<file path="config.mk">
export PLATFORM = ihp-sg13g2
export DESIGN_NAME = seg7_scan_mux
export DESIGN_NICKNAME = d
export VERILOG_FILES = /design/src/rtl/seg7_pkg.sv /design/src/rtl/seg7_decode.sv /design/src/rtl/seg7_scan_mux.sv
export SDC_FILE = /design/constraint.sdc
export NUM_CORES = 1
export LEC_CHECK = 0
export ABC_AREA = 1
export BUFFER_PORTS_ARGS = -buffer_cell sg13g2_buf_4
export CAP_MARGIN = 20
export CORE_ASPECT_RATIO = 1.4
export CORE_MARGIN = 20
export CORE_UTILIZATION = 57
export DETAILED_ROUTE_END_ITERATION = 10
export HOLD_SLACK_MARGIN = 0.02
export PLACE_DENSITY_LB_ADDON = 0.25
export SKIP_CTS_REPAIR_TIMING = 1
export SLEW_MARGIN = 40
export SYNTH_ARGS = -nofsm -noshare
export SYNTH_HDL_FRONTEND = slang
export SYNTH_SLANG_ARGS = --single-unit
</file>
<file path="constraint.sdc">
create_clock -name clk -period 1.8 [get_ports clk]
set_input_delay 0.36 -clock clk [delete_from_list [all_inputs] [get_ports clk]]
set_output_delay 0.36 -clock clk [all_outputs]
set_load 0.01 [all_outputs]
</file>
<file path="src/rtl/seg7_pkg.sv">
// seg7_pkg: segment patterns (active-low gfedcba) and BCD decode shared by the display blocks
package seg7_pkg;

    localparam logic [6:0] SEG_0     = 7'h40;
    localparam logic [6:0] SEG_1     = 7'h79;
    localparam logic [6:0] SEG_2     = 7'h24;
    localparam logic [6:0] SEG_3     = 7'h30;
    localparam logic [6:0] SEG_4     = 7'h19;
    localparam logic [6:0] SEG_5     = 7'h12;
    localparam logic [6:0] SEG_6     = 7'h02;
    localparam logic [6:0] SEG_7     = 7'h78;
    localparam logic [6:0] SEG_8     = 7'h00;
    localparam logic [6:0] SEG_9     = 7'h10;
    localparam logic [6:0] SEG_DASH  = 7'h3F;
    localparam logic [6:0] SEG_BLANK = 7'h7F;
    localparam logic [3:0] AN_OFF    = 4'hF;

    function automatic logic [6:0] bcd_to_seg(input logic [3:0] bcd);
        case (bcd)
            4'd0:    return SEG_0;
            4'd1:    return SEG_1;
            4'd2:    return SEG_2;
            4'd3:    return SEG_3;
            4'd4:    return SEG_4;
            4'd5:    return SEG_5;
            4'd6:    return SEG_6;
            4'd7:    return SEG_7;
            4'd8:    return SEG_8;
            4'd9:    return SEG_9;
            default: return SEG_DASH;
        endcase
    endfunction

endpackage

</file>
<file path="src/rtl/seg7_decode.sv">
// seg7_decode: combinational BCD + blank -> active-low segments
//   bcd   in  4  digit value, 10..15 shown as a dash
//   blank in  1  force all segments off
//   seg   out 7  gfedcba, active-low
module seg7_decode
    import seg7_pkg::*;
(
    input  logic [3:0] bcd,
    input  logic       blank,
    output logic [6:0] seg
);
    assign seg = blank ? SEG_BLANK : bcd_to_seg(bcd);
endmodule

</file>
<file path="src/rtl/seg7_scan_mux.sv">
// seg7_scan_mux: frame-snapshotted 4-digit multiplexer with blanking, dead time and dimming
//   clk, reset              clock, async active-high reset
//   digit0..digit3          BCD digits, digit0 rightmost
//   dp_mask, blank_lz, duty decimal points, leading-zero blanking, brightness
//   an, seg, dp             active-low anodes (bit i = digit i), segments, decimal point
//   frame_tick              one-clock pulse after each snapshot
module seg7_scan_mux
    import seg7_pkg::*;
#(
    parameter int PRESCALE = 50000,
    parameter int DEAD     = 16
) (
    input  logic       clk,
    input  logic       reset,
    input  logic [3:0] digit0,
    input  logic [3:0] digit1,
    input  logic [3:0] digit2,
    input  logic [3:0] digit3,
    input  logic [3:0] dp_mask,
    input  logic       blank_lz,
    input  logic [1:0] duty,
    output logic [3:0] an,
    output logic [6:0] seg,
    output logic       dp,
    output logic       frame_tick
);
    localparam int CW = $clog2(PRESCALE);
    logic [CW-1:0]   cnt;
    logic [1:0]      slot;
    logic [3:0][3:0] sh_digit;
    logic [3:0]      sh_dp;
    logic            sh_lz;
    logic [1:0]      sh_duty;
    logic [3:0]      blank;
    logic [31:0]     on_end;
    logic            last, frame_end, win;
    logic [6:0]      seg_next;
    assign last      = cnt == CW'(PRESCALE - 1);
    assign frame_end = last && slot == 2'd3;
    // Blanking cascades from the leftmost digit; digit0 always shows
    assign blank[3] = sh_lz && sh_digit[3] == 4'd0;
    assign blank[2] = blank[3] && sh_digit[2] == 4'd0;
    assign blank[1] = blank[2] && sh_digit[1] == 4'd0;
    assign blank[0] = 1'b0;
    assign on_end = (32'(sh_duty) + 32'd1) * 32'(PRESCALE / 4);
    assign win    = 32'(cnt) >= 32'(DEAD) && 32'(cnt) < on_end;
    seg7_decode u_decode (
        .bcd  (sh_digit[slot]),
        .blank(blank[slot]),
        .seg  (seg_next)
    );
    always_ff @(posedge clk or posedge reset) begin
        if (reset) begin
            cnt        <= '0;
            slot       <= 2'd0;
            sh_digit   <= '0;
            sh_dp      <= 4'b0000;
            sh_lz      <= 1'b1;
            sh_duty    <= 2'd3;
            an         <= AN_OFF;
            seg        <= SEG_BLANK;
            dp         <= 1'b1;
            frame_tick <= 1'b0;
        end else begin
            cnt  <= last ? '0 : cnt + CW'(1);
            slot <= last ? slot + 2'd1 : slot;
            if (frame_end) begin
                sh_digit <= {digit3, digit2, digit1, digit0};
                sh_dp    <= dp_mask;
                sh_lz    <= blank_lz;
                sh_duty  <= duty;
            end
            an         <= win ? ~(4'b0001 << slot) : AN_OFF;
            seg        <= seg_next;
            dp         <= ~(win && !blank[slot] && sh_dp[slot]);
            frame_tick <= frame_end;
        end
    end
endmodule
</file>
Word-level counts from Yosys, hierarchy flattened. Memories as Yosys holds them, arrays and structs flattened. Index checks and enable logic that the tools add are counted.

Add/subtract/negate cells: 3. $mul: 1. $lt $le $gt $ge: 3. Equality and inequality tests: 2. Shift operators: 1. Muxes and demuxes: 9. Bitwise operators: 2. Reduce and logical (&&, ||, !) cells: 11.

Operators with widths (count): 16-bit by 17-bit less-than comparator with 1-bit output (1); 16-bit by 1-bit adder with 16-bit output, second input constant (1); 16-bit == test, second input constant (1); 16-bit by 5-bit >= comparator with 1-bit output, second input constant (1); 16-bit two-way mux (1); 3-bit by 12-bit multiplier with 15-bit output, second input constant (1); 4-bit zero test (3); 4-bit binary-select mux with 2-bit select (1); 4-bit two-way mux (2); 1-bit logical AND (7); 7-bit two-way mux (1); 1-bit binary-select mux with 2-bit select (2); 4-bit inverter (1); 1-bit by 2-bit << shifter with 4-bit output, first input constant (1); 2-bit by 1-bit adder with 3-bit output, second input constant (1); 2-bit by 3-bit less-than comparator with 1-bit output, second input constant (1); 2-bit by 1-bit adder with 2-bit output, second input constant (1); 2-bit == test, second input constant (1); 1-bit two-way mux (2); 1-bit zero test (1); 1-bit inverter (1).

Register bits: 54. ROM bits: 112. Input port bits: 25. Logic and storage cells: 46. Memories kept: 1.

Memory list: (no name shown) (depth 16, width 7, rd ports 1, clocked after memory_dff 0, write ports 0, line seg7_pkg.sv:19) `case (bcd)`.

Longest topological paths before layout. Gate-level depths: netlist (run 1).

Word-level depth: 10. Mapped depth: 14. Mapped depth without buffers: 14.

Cells and area by module. A second synthesis (run 1) with hierarchy kept.

Cells, all modules: 269. Area total of the unflattened synthesis: 4637.3 µm².

By module, submodules not included: seg7_scan_mux (instances 1, cells each 246, area an instance 4430.4 µm², sequential area each 2645.4 µm²); seg7_decode (instances 1, cells each 23, area an instance 206.8 µm², sequential area each 0.0 µm²).

Worst setup path after synthesis (run 1). Ideal clock, no wire load.

Path kind: reg2reg. From: register cnt[0]. To: register cnt[15]. Setup time: 0.118 ns. Data arrival time: 1.097 ns. Path slack: 0.585 ns. Stages on the path, launching flop included: 9. Buffers on the path: 0. Path through: dfrbpq_1 nand3_1 nor3_2 nand4_1 nor3_2 nand2_2 nor2b_2 nand3_1 nand2_1.

Cells in the longest elaborated chain, start to end: 2. Elaborated cells on any way between the ends: 3. Classes of those cells: add/sub: 1; eq/ne: 1; mux: 1.

RTL lines: start, declared (line seg7_scan_mux.sv:28) `logic [CW-1:0] cnt;`; start signal, assigned (line seg7_scan_mux.sv:65) `cnt <= last ? '0 : cnt + CW'(1);`; 16-bit by 1-bit adder with 16-bit output / 16-bit == test (equally long branches) (line seg7_scan_mux.sv:65, seg7_scan_mux.sv:38); 16-bit two-way mux * (line seg7_scan_mux.sv:65).

Mark *: on every way between the ends. The rest lies on a longest branch, timed or not. A chain may end at the register's enable or synchronous reset.

Worst setup path in the final report (run 1).
From: register slot[0]. To: register seg[3].

Cells in the longest elaborated chain, start to end: 4. Elaborated cells on any way between the ends: 6. Classes of those cells: mux: 5; memory: 1.

RTL lines: start, declared (line seg7_scan_mux.sv:29) `logic [1:0] slot;`; start signal, assigned (line seg7_scan_mux.sv:66) `slot <= last ? slot + 2'd1 : slot;`; 4-bit binary-select mux with 2-bit select (line seg7_scan_mux.sv:48) `.bcd (sh_digit[slot]),`; 4-bit two-way mux (not written as such) (line seg7_scan_mux.sv:48); memory read 16 x 7 bit; 7-bit two-way mux * (line seg7_decode.sv:12) `assign seg = blank ? SEG_BLANK : bcd_to_seg(bcd);`; end signal, assigned (line seg7_scan_mux.sv:74) `seg <= seg_next;`; end, declared (line seg7_scan_mux.sv:23) `output logic [6:0] seg,`.

Mark *: on every way between the ends. The rest lies on a longest branch, timed or not. The select of a mux whose other input is x is not followed.

==> results.py, run 1 <==
metrics = {
    "worst_setup_path": {
        "endpoint_kind": "flop",
        "path_max_fanout": 7,
        "slowest_delay_ns": 0.38,
        "path_cells": "nand2_2 -> inv_1 -> a221oi_1 -> nor2b_1 -> o21ai_1 -> nor3_1",
        "timing.rr.start": "slot[0]",
        "cp_slowest_cell": "a221oi_1",
        "ff2ff_setup_slack_ns": 0.31,
        "critPathLaunchType": "flop",
        "critPathKind": "reg2reg",
        "rr_endpoint": "seg[3]",
        "arrival_ns": 1.58,
        "reg2reg_depth": 6,
        "required_ns": 1.89,
    },
    "clock_network": {
        "numCtsBuffers": 9,
        "cts_tree": "built",
        "cts_buffer_depth": 2,
        "clkLatencyLatePin_ns": 0.23,
        "clock-root-buffer": "buf_4",
        "cts.clk_slew.worst_paths_ns": 0.05,
        "cts.htree.levels": 3,
        "cts_sinks": 54,
    },
    "power_and_ir_drop": {
        "p_total_w": 0.00210,
        "leakage_nw": 172,
        "cellPowerDensity_nw_per_um2": 390,
        "ir_drop_mv": 3.87,
    },
    "routing": {
        "antenna_left": 0,
        "via_per_inst": 5.80,
        "drcViolationCount": 0,
        "drt-total-wl_mm": 7.43,
        "vias": 1971,
        "drtPass1Iterations": 4,
        "first_iter_violations": 106,
        "wl_per_cell_um": 21.9,
    },
    "worst_hold_path": {
        "holdCritStartpoint": "duty[0]",
        "hold_end": "sh_duty[0]",
        "hold_class": "in2reg",
        "min_path_cells": 2,
    },
    "die": {
        "dieWidth_um": 116,
        "die_height_um": 147,
        "initial_core_util_pct": 60.2,
        "taps": 0,
        "ios": 38,
        "core_region_area_um2": 7740,
        "num_rows": 27,
        "design.die.area_um2": 17100,
    },
    "timing": {
        "finalSetupTns_ns": 0,
        "fin_skew_ns": 0.00603,
        "timing.hold.ws_ns": 0.282,
        "rsz0062_at_grt": "no",
        "fanout_violations": 0,
        "relSlewSlack_pct": 83.7,
        "fin_ws_ns": 0.313,
        "max_freq_mhz": 672,
        "period_needed_ns": 1.49,
        "post-route-period-util_pct": 82.6,
        "setup_viol": 0,
        "slew_viol_final": 0,
        "worst_pin_slew_ns": 0.408,
        "final_hold_viol_count": 0,
    },
    "finish": {
        "final_nets": 365,
        "final.fill_count": 390,
        "area_delta_synth_final_pct": 15.7,
        "utilization_pct": 69.6,
        "drive_gt1_share_pct": 15.9,
        "n_antenna_cell": 0,
    },
    "global_route": {
        "grt_pass1_wl_mm": 12.1,
        "antenna_found_initial": 0,
        "grt_overflow_total": 0,
        "grt_pass1_vias": 1979,
        "grt_max_degree": 9,
        "track_usage_pct": 6.38,
    },
    "placement": {
        "gp_congestion": 0.515,
        "place_worst_setup_slack_ns": 0.346,
        "io_buffers": 37,
        "dp_hpwl_mm": 5.99,
    },
    "synthesis": {
        "yosysSeqAreaShare_pct": 56.8,
        "ys_ff_latch": 54,
        "syn_inst": 280,
        "synth.distinct_cells": 25,
        "syn-cell-area_um2": 4660,
        "yosys_warnings": 1,
        "synth_fp_nets": 305,
        "avgSynthCellArea_um2": 16.6,
    },
    "flow_run": {
        "cap_violations": 0,
    },
    "run_status": {
        "status": "complete, no violations",
    },
}
through the flow:
| step | instance area, um2 | cells |
|---|---|---|
| after global routing | 5390 | 340 |
| after CTS | 5390 | 340 |
| after detailed placement | 5250 | 329 |
| after global placement | 5250 | 329 |
| final | 5390 | 340 |
| after floorplan | 4660 | 280 |
sequential cells by signal, indices dropped and copies added, names as in the netlist:
| signal | count |
|---|---|
| sh_lz | 1 |
| seg | 7 |
| sh_duty | 2 |
| sh_digit | 16 |
| dp | 1 |
| cnt | 16 |
| sh_dp | 4 |
| an | 4 |
| frame_tick | 1 |
| slot | 2 |
cell families after synthesis:
logic type	synth area share (%)
AO/OA/AOI/OAI	9.00
XOR/XNOR	2.18
buffers and inverters	7.17
flip-flops	56.8
multiplexers	5.07
AND/OR/NAND/NOR	19.8
worst max-delay path by stage:
stage,from,to,slack [ns]
after CTS,slot[0],seg[3],0.33
after global routing,cnt[0],sh_digit[8],0.14
after detailed placement,slot[0],seg[3],0.35
final,slot[0],seg[3],0.31
after global placement,slot[0],seg[3],0.40
after floorplan,reset,an[0],0.29
Yosys cell counts:
library cell,n,area (um2)
a221oi_1,3,43.5
nor3_2,3,49.0
xnor2_1,5,72.6
nor4_1,2,21.8
nor2_1,28,203
nand2b_1,2,18.1
buf_4,2,29.0
a22oi_1,5,54.2
nand4_1,3,32.7
mux2_1,13,236
dfrbpq_1,54,2650
buf_8,1,23.6
o21ai_1,20,181
inv_1,46,250
xor2_1,2,29.0
a21oi_1,14,127
inv_4,2,21.8
nor2b_1,6,54.4
nand2_2,2,21.8
nand3_1,11,99.8
nor3_1,12,109
nor2b_2,1,12.7
buf_2,1,9.07
a21o_1,1,12.7
nand2_1,41,298
worst max-delay path, delay by kind of cell (launching register included):
kind                   cells  cell delay [ns]
AOI/OAI and AO/OA          2             0.56
and+or+nand+nor            3             0.45
DFF                        1             0.24
buffers and inverters      1             0.11
layer usage:
layer   up-vias  part of all wire [%]  global-route usage, %  routed length, um
Metal3       59                    41                   9.33               3030
Metal5        -                     0                      0                  0
Metal1     1073                     -                      -                  -
Metal4        0                   3.2                      0                241
Metal2      839                    56                   17.2               4160
layout make-up:
type                            instances  area [um2]  area share (%)
Sequential cell                        54        2650            49.1
Multi-Input combinational cell        174        1680            31.1
Timing Repair Buffer                   53         653            12.1
Inverter                               48         272            5.05
Clock buffer                            9         131            2.42
Clock inverter                          2        10.9           0.202
cells in the final DEF (no fill, tap or decap), drive strengths merged:
| cell type | netlist | layout |
|---|---|---|
| buf | 4 | 62 |
| dfrbpq | 54 | 54 |
| inv | 48 | 50 |
| nand2 | 43 | 43 |
| nor2 | 28 | 28 |
| o21ai | 20 | 20 |
| nor3 | 15 | 15 |
| a21oi | 14 | 14 |
| mux2 | 13 | 13 |
| nand3 | 11 | 11 |
| nor2b | 7 | 7 |
| xnor2 | 5 | 5 |
| a22oi | 5 | 5 |
| a221oi | 3 | 3 |
| nand4 | 3 | 3 |
| nor4 | 2 | 2 |
| nand2b | 2 | 2 |
| xor2 | 2 | 2 |
| a21o | 1 | 1 |
where the power goes:
part | internal (W) | switching, W | total, W
registers | 0.00158 | 0.00000843 | 0.00159
logic | 0.0000506 | 0.0000379 | 0.0000885
clock network | 0.000188 | 0.000234 | 0.000422
total | 0.00182 | 0.000281 | 0.00210
No activity file was read; power rests on OpenSTA's default activity.
==> inputs of run 2 (changes only) <==
==> constraint.sdc (replaced) <==
create_clock -name clk -period 1.55 [get_ports clk]
set_input_delay 0.31 -clock clk [delete_from_list [all_inputs] [get_ports clk]]
set_output_delay 0.31 -clock clk [all_outputs]
set_load 0.01 [all_outputs]
==> run 2 against run 1 <==
Compared with the run above: final area grew 0.94%; critical path depth up 3; die area did not move.
==> results.py, run 2 (synthesized netlist as in run 1, its figures left out) <==
metrics = {
    "finish": {
        "area_delta_synth_final_pct": 16.8,
        "final_cell_area_um2": 5440,
        "regArea_um2": 2650,
        "top_regs": "cnt (16), sh_digit (16), seg (7)",
        "final.fill_count": 374,
        "multiInputGateArea_um2": 1680,
        "mostFrequentLayoutCells": "dfrbpq_1 (54), inv_1 (48), buf_4 (46)",
        "final_nets": 371,
        "n_antenna_cell": 0,
        "drive_gt1_share_pct": 16.8,
        "final_common_cell": "dfrbpq_1",
        "utilization_pct": 70.3,
    },
    "power_and_ir_drop": {
        "clkPwrFrac_pct": 19.9,
        "power_switching_w": 0.000320,
        "cellPowerDensity_nw_per_um2": 448,
        "ir_drop_mv": 3.50,
        "leakage_nw": 175,
        "p_sw_share_pct": 13.1,
        "pwr-share-comb_pct": 4.2,
        "p_int_w": 0.00212,
        "power_frac_seq_pct": 75.9,
    },
    "routing": {
        "top_layer": "Metal4",
        "antenna_left": 0,
        "via_per_inst": 5.68,
        "drt-total-wl_mm": 7.23,
        "wl_metal3_mm": 3.02,
        "drtPass1Iterations": 4,
        "metal2_length_mm": 3.95,
        "first_iter_violations": 109,
        "vias": 1966,
        "wl_per_cell_um": 20.9,
        "drcViolationCount": 0,
        "wl_metal4_um": 262,
    },
    "worst_hold_path": {
        "hold_class": "in2reg",
        "min_path_cells": 2,
    },
    "worst_setup_path": {
        "path_cells": "nor2_1 -> nand2_1 -> nor4_1 -> nand3_1 -> buf_2 -> nor3_2 -> buf_2 -> nand2_1 -> o21ai_1",
        "cp_slowest_cell": "dfrbpq_1",
        "cp_num_cells": 9,
        "critPathKind": "reg2reg",
        "critPathLaunchType": "flop",
        "slowest_delay_ns": 0.21,
        "required_ns": 1.65,
        "endpoint_kind": "flop",
        "path_max_fanout": 7,
        "arrival_ns": 1.50,
        "reg2reg_depth": 9,
        "cp.buffers_inverters": 2,
        "cpLargestDelayFamily": "simple AND/OR/NAND/NOR gates",
    },
    "timing": {
        "fin_ws_ns": 0.149,
        "finalSetupTns_ns": 0,
        "fanout_violations": 0,
        "slew_viol_final": 0,
        "rsz0062_at_grt": "no",
        "max_freq_mhz": 714,
        "worst_pin_slew_ns": 0.299,
        "timing.hold.ws_ns": 0.229,
        "period_needed_ns": 1.40,
        "relSlewSlack_pct": 88.1,
        "post-route-period-util_pct": 90.4,
        "final_hold_viol_count": 0,
        "fin_skew_ns": 0.00977,
        "setup_viol": 0,
    },
    "placement": {
        "dpl-instance-area_um2": 5280,
        "gp_congestion": 0.518,
        "dp_hpwl_mm": 5.87,
        "place_worst_setup_slack_ns": 0.130,
        "io_buffers": 37,
    },
    "clock_network": {
        "cts.clk_slew.worst_paths_ns": 0.05,
        "numCtsBuffers": 9,
        "cts.htree.levels": 3,
        "clkLatencyLatePin_ns": 0.23,
        "cts_buffer_depth": 2,
        "cts_tree": "built",
        "clock-root-buffer": "buf_4",
        "cts_sinks": 54,
    },
    "global_route": {
        "grt_overflow_total": 0,
        "grt_max_degree": 9,
        "grt_pass1_vias": 2027,
        "grt_pass1_wl_mm": 11.9,
        "antenna_found_initial": 0,
        "track_usage_pct": 6.26,
    },
    "die": {
        "taps": 0,
        "num_rows": 27,
        "ios": 38,
        "design.die.area_um2": 17100,
        "die_height_um": 147,
        "dieWidth_um": 116,
        "core_region_area_um2": 7740,
        "initial_core_util_pct": 60.2,
    },
    "flow_run": {
        "cap_violations": 0,
    },
    "run_status": {
        "status": "complete, no violations",
    },
}
==> run 2: path summary, 6_finish.rpt <==
path,startpoint,to,slack (ns)
setup / recovery,cnt[10],sh_digit[4],0.15
hold / removal,blank_lz,sh_lz,0.23
setup reg to reg,cnt[10],sh_digit[4],0.15
hold reg to reg,cnt[1],cnt[1],0.29
max in group asynchronous,reset,sh_digit[11],0.74
min in group asynchronous,reset,cnt[8],0.40
==> run 2: power by group through the flow <==
stage / clock network (W) / registers [W] / logic, W
after global placement: 0 / 0.00187 / 0.000102
after detailed placement: 0 / 0.00187 / 0.000103
final: 0.000485 / 0.00185 / 0.000103
after CTS: 0.000501 / 0.00185 / 0.000103
after floorplan: 0 / 0.00187 / 0.0000409
after global routing: 0.000547 / 0.00185 / 0.000113
==> run 2: area by class of cell <==
| cell class | count | share of cell area [%] |
|---|---|---|
| clock inverters | 2 | 0.200 |
| flip-flops and latches | 54 | 48.6 |
| inverters | 48 | 5.00 |
| repair buffers | 59 | 12.9 |
| multi-input cells | 174 | 30.8 |
| clock buffers | 9 | 2.40 |
==> run 2: worst register-to-register path: stages (launching register included) <==
cell	delay, ns
dfrbpq_1	0.21
nor2_1	0.11
nand2_1	0.07
nor4_1	0.17
nand3_1	0.21
buf_2	0.15
nor3_2	0.10
buf_2	0.14
nand2_1	0.07
o21ai_1	0.05
==> run 2: per-layer routing <==
layer   vias to the layer above  global-route usage [%]
Metal5                        -                       0
Metal4                        0                       0
Metal3                       39                    9.57
Metal2                      841                    16.3
Metal1                     1086                       -
==> run 2: through the flow <==
step | cells | total power [W]
finish | 346 | 0.00244
global placement | 333 | 0.00197
CTS | 344 | 0.00245
global route | 346 | 0.00251
floorplan | 280 | 0.00191
detailed placement | 333 | 0.00197
==> inputs of run 3 (changes only) <==
--- a/config.mk
+++ b/config.mk
@@ -5,9 +5,8 @@
 export SDC_FILE = /design/constraint.sdc
 export NUM_CORES = 1
 export LEC_CHECK = 0
-export ABC_AREA = 1
 export BUFFER_PORTS_ARGS = -buffer_cell sg13g2_buf_4
-export CAP_MARGIN = 20
+export CAP_MARGIN = 10
 export CORE_ASPECT_RATIO = 1.4
 export CORE_MARGIN = 20
 export CORE_UTILIZATION = 57
==> run 3 against run 2 <==
Compared with the run above: combinational power decreased by 45%; utilization is 0.090 points lower; register-to-register slack better by 0.02 ns; power fell by 2.0%; flip-flop and latch count stayed put.
==> results.py, run 3 <==
metrics = {
    "placement": {
        "dp_hpwl_mm": 5.91,
        "io_buffers": 37,
        "gp_congestion": 0.484,
    },
    "clock_network": {
        "cts_buffer_depth": 2,
        "cts_sinks": 54,
        "numCtsBuffers": 9,
        "cts.clk_slew.worst_paths_ns": 0.05,
        "clkLatencyLatePin_ns": 0.24,
        "cts.htree.levels": 3,
        "clock-root-buffer": "buf_4",
        "cts_tree": "built",
    },
    "synthesis": {
        "synth_ff_type": "dfrbpq_1",
        "synth.distinct_cells": 30,
        "yosysSeqAreaShare_pct": 55.2,
        "ys_ff_latch": 54,
        "syn_inst": 246,
        "avgSynthCellArea_um2": 19.5,
        "yosys-top-cells-area": "dfrbpq_1 (55%), mux2_1 (8.3%), mux4_1 (4.0%), xnor2_1 (3.3%), o21ai_1 (2.8%)",
        "yosys.cell_count.top_type": "dfrbpq_1",
        "synth_top_area_cell": "dfrbpq_1",
        "yosys_warnings": 1,
        "syn-cell-area_um2": 4790,
        "synth_commonest_cells": "dfrbpq_1 (54), inv_1 (23), mux2_1 (22)",
        "synth_fp_nets": 271,
        "yosysTopAreaCellShare_pct": 55.2,
    },
    "timing": {
        "final_hold_viol_count": 0,
        "worst_pin_slew_ns": 0.307,
        "fanout_violations": 0,
        "relSlewSlack_pct": 87.8,
        "fin_skew_ns": 0.00885,
        "post-route-period-util_pct": 89.4,
        "max_freq_mhz": 721,
        "rsz0062_at_grt": "no",
        "slew_viol_final": 0,
        "period_needed_ns": 1.39,
        "finalSetupTns_ns": 0,
        "setup_viol": 0,
    },
    "flow_run": {
        "cap_violations": 0,
    },
    "finish": {
        "final.fill_count": 369,
        "n_antenna_cell": 0,
        "area_delta_synth_final_pct": 15.5,
        "top_regs": "cnt (16), sh_digit (16), seg (7)",
        "mostFrequentLayoutCells": "dfrbpq_1 (54), buf_4 (46), inv_1 (25)",
        "drive_gt1_share_pct": 16.6,
        "final_common_cell": "dfrbpq_1",
        "final_nets": 332,
        "utilization_pct": 70.2,
    },
    "worst_setup_path": {
        "reg2reg_depth": 5,
        "required_ns": 1.67,
        "endpoint_kind": "flop",
        "rr_endpoint": "sh_digit[14]",
        "critPathKind": "reg2reg",
        "path_cells": "or4_1 -> nor4_1 -> and4_1 -> buf_1 -> mux2_1",
        "arrival_ns": 1.51,
        "slowest_delay_ns": 0.26,
        "cp_slowest_cell": "and4_1",
        "timing.rr.start": "cnt[11]",
        "critPathLaunchType": "flop",
        "path_max_fanout": 7,
        "ff2ff_setup_slack_ns": 0.16,
    },
    "routing": {
        "drt-total-wl_mm": 7.50,
        "drtPass1Iterations": 4,
        "wl_metal4_um": 246,
        "metal2_length_mm": 4.14,
        "antenna_left": 0,
        "first_iter_violations": 143,
        "wl_per_cell_um": 24.4,
        "via_per_inst": 6.20,
        "vias": 1904,
        "wl_metal3_mm": 3.11,
        "drcViolationCount": 0,
    },
    "power_and_ir_drop": {
        "power_frac_seq_pct": 76.6,
        "leakage_nw": 178,
        "p_sw_share_pct": 12.9,
        "cellPowerDensity_nw_per_um2": 431,
        "p_total_w": 0.00239,
        "pwr-share-comb_pct": 2.4,
        "power_switching_w": 0.000308,
        "clkPwrFrac_pct": 21.1,
        "ir_drop_mv": 8.35,
        "p_int_w": 0.00208,
    },
    "die": {
        "num_rows": 27,
        "core_region_area_um2": 7890,
        "design.die.area_um2": 17400,
        "taps": 0,
        "ios": 38,
        "die_height_um": 148,
        "dieWidth_um": 117,
        "initial_core_util_pct": 60.8,
    },
    "global_route": {
        "grt_pass1_wl_mm": 12.2,
        "track_usage_pct": 6.29,
        "antenna_found_initial": 0,
        "grt_overflow_total": 0,
        "grt_max_degree": 9,
        "grt_pass1_vias": 1964,
    },
    "run_status": {
        "status": "complete, no violations",
    },
    "worst_hold_path": {
        "hold_end": "sh_duty[1]",
        "holdCritStartpoint": "duty[1]",
        "min_path_cells": 2,
        "hold_class": "in2reg",
    },
}
## run 3: changes by cell type in the layout (fill, tap and decap cells not counted), moves of 4 or more
cell / before / now
xnor2_1: 5 / 11
nand2_1: 41 / 16
inv_1: 48 / 25
mux2_1: 13 / 22
nor2b_1: 6 / 2
nor3_1: 12 / 5
nor4_1: 2 / 7
nor2_1: 28 / 15
and2_1: 0 / 5
mux4_1: 0 / 5
o21ai_1: 20 / 15
nand2b_1: 2 / 7
## run 3: cells by family (layout without fill, tap and decap cells)
| kind of cell | count (synthesis) | after routing | synth area share (%) |
|---|---|---|---|
| flip-flops | 54 | 54 | 55.2 |
| buffers and inverters | 32 | 93 | 4.70 |
| XOR/XNOR | 16 | 16 | 4.85 |
| multiplexers | 27 | 27 | 12.3 |
| AND/OR/NAND/NOR | 82 | 82 | 15.8 |
| AO/OA/AOI/OAI | 35 | 35 | 7.15 |
## run 3: final cells by class
cell class	count	area (um2)	area share [%]
repair buffers	59	702	12.7
clock inverters	2	10.9	0.197
inverters	23	125	2.26
flip-flops and latches	54	2650	47.8
multi-input cells	160	1920	34.7
clock buffers	9	131	2.36
## run 3: through the flow
stage	instances	cell area, um2	setup slack, ns	hold WS [ns]
floorplan	246	4790	0.0864	0.265
global placement	296	5390	0.243	0.285
detailed placement	296	5390	0.199	0.296
CTS	307	5540	0.187	0.214
global route	307	5540	0.0512	0.200
finish	307	5540	0.164	0.225
## run 3: power groups by stage
| stage | Sequential (W) | Combinational, W | Clock, W |
|---|---|---|---|
| finish | 0.00183 | 0.0000562 | 0.000503 |
| global route | 0.00182 | 0.0000606 | 0.000566 |
| floorplan | 0.00186 | 0.0000129 | 0 |
| CTS | 0.00183 | 0.0000571 | 0.000517 |
| detailed placement | 0.00185 | 0.0000569 | 0 |
| global placement | 0.00185 | 0.0000565 | 0 |
## run 3: critical path, delay by kind of cell, from the launching register on
family	cells	cell delay, ns
buffers and inverters	1	0.21
flip-flops	1	0.23
multiplexers	1	0.20
AND/OR/NAND/NOR	3	0.63
## run 3: how the worst max path moves through the flow
stage,start,end,slack [ns],depth (start not counted)
after floorplan,reset,an[0],0.09,1
after global placement,cnt[11],sh_digit[15],0.24,5
after detailed placement,cnt[11],sh_digit[14],0.20,5
after CTS,cnt[11],sh_digit[14],0.19,5
after global routing,cnt[3],sh_digit[13],0.05,5
final,cnt[11],sh_digit[14],0.16,5
## run 3: metal layers
| layer | up-vias | track usage, % | part of all wire (%) |
|---|---|---|---|
| Metal5 | - | 0 | 0 |
| Metal4 | 0 | 0 | 3.3 |
| Metal3 | 40 | 9.10 | 41 |
| Metal2 | 844 | 17.2 | 55 |
| Metal1 | 1020 | - | - |
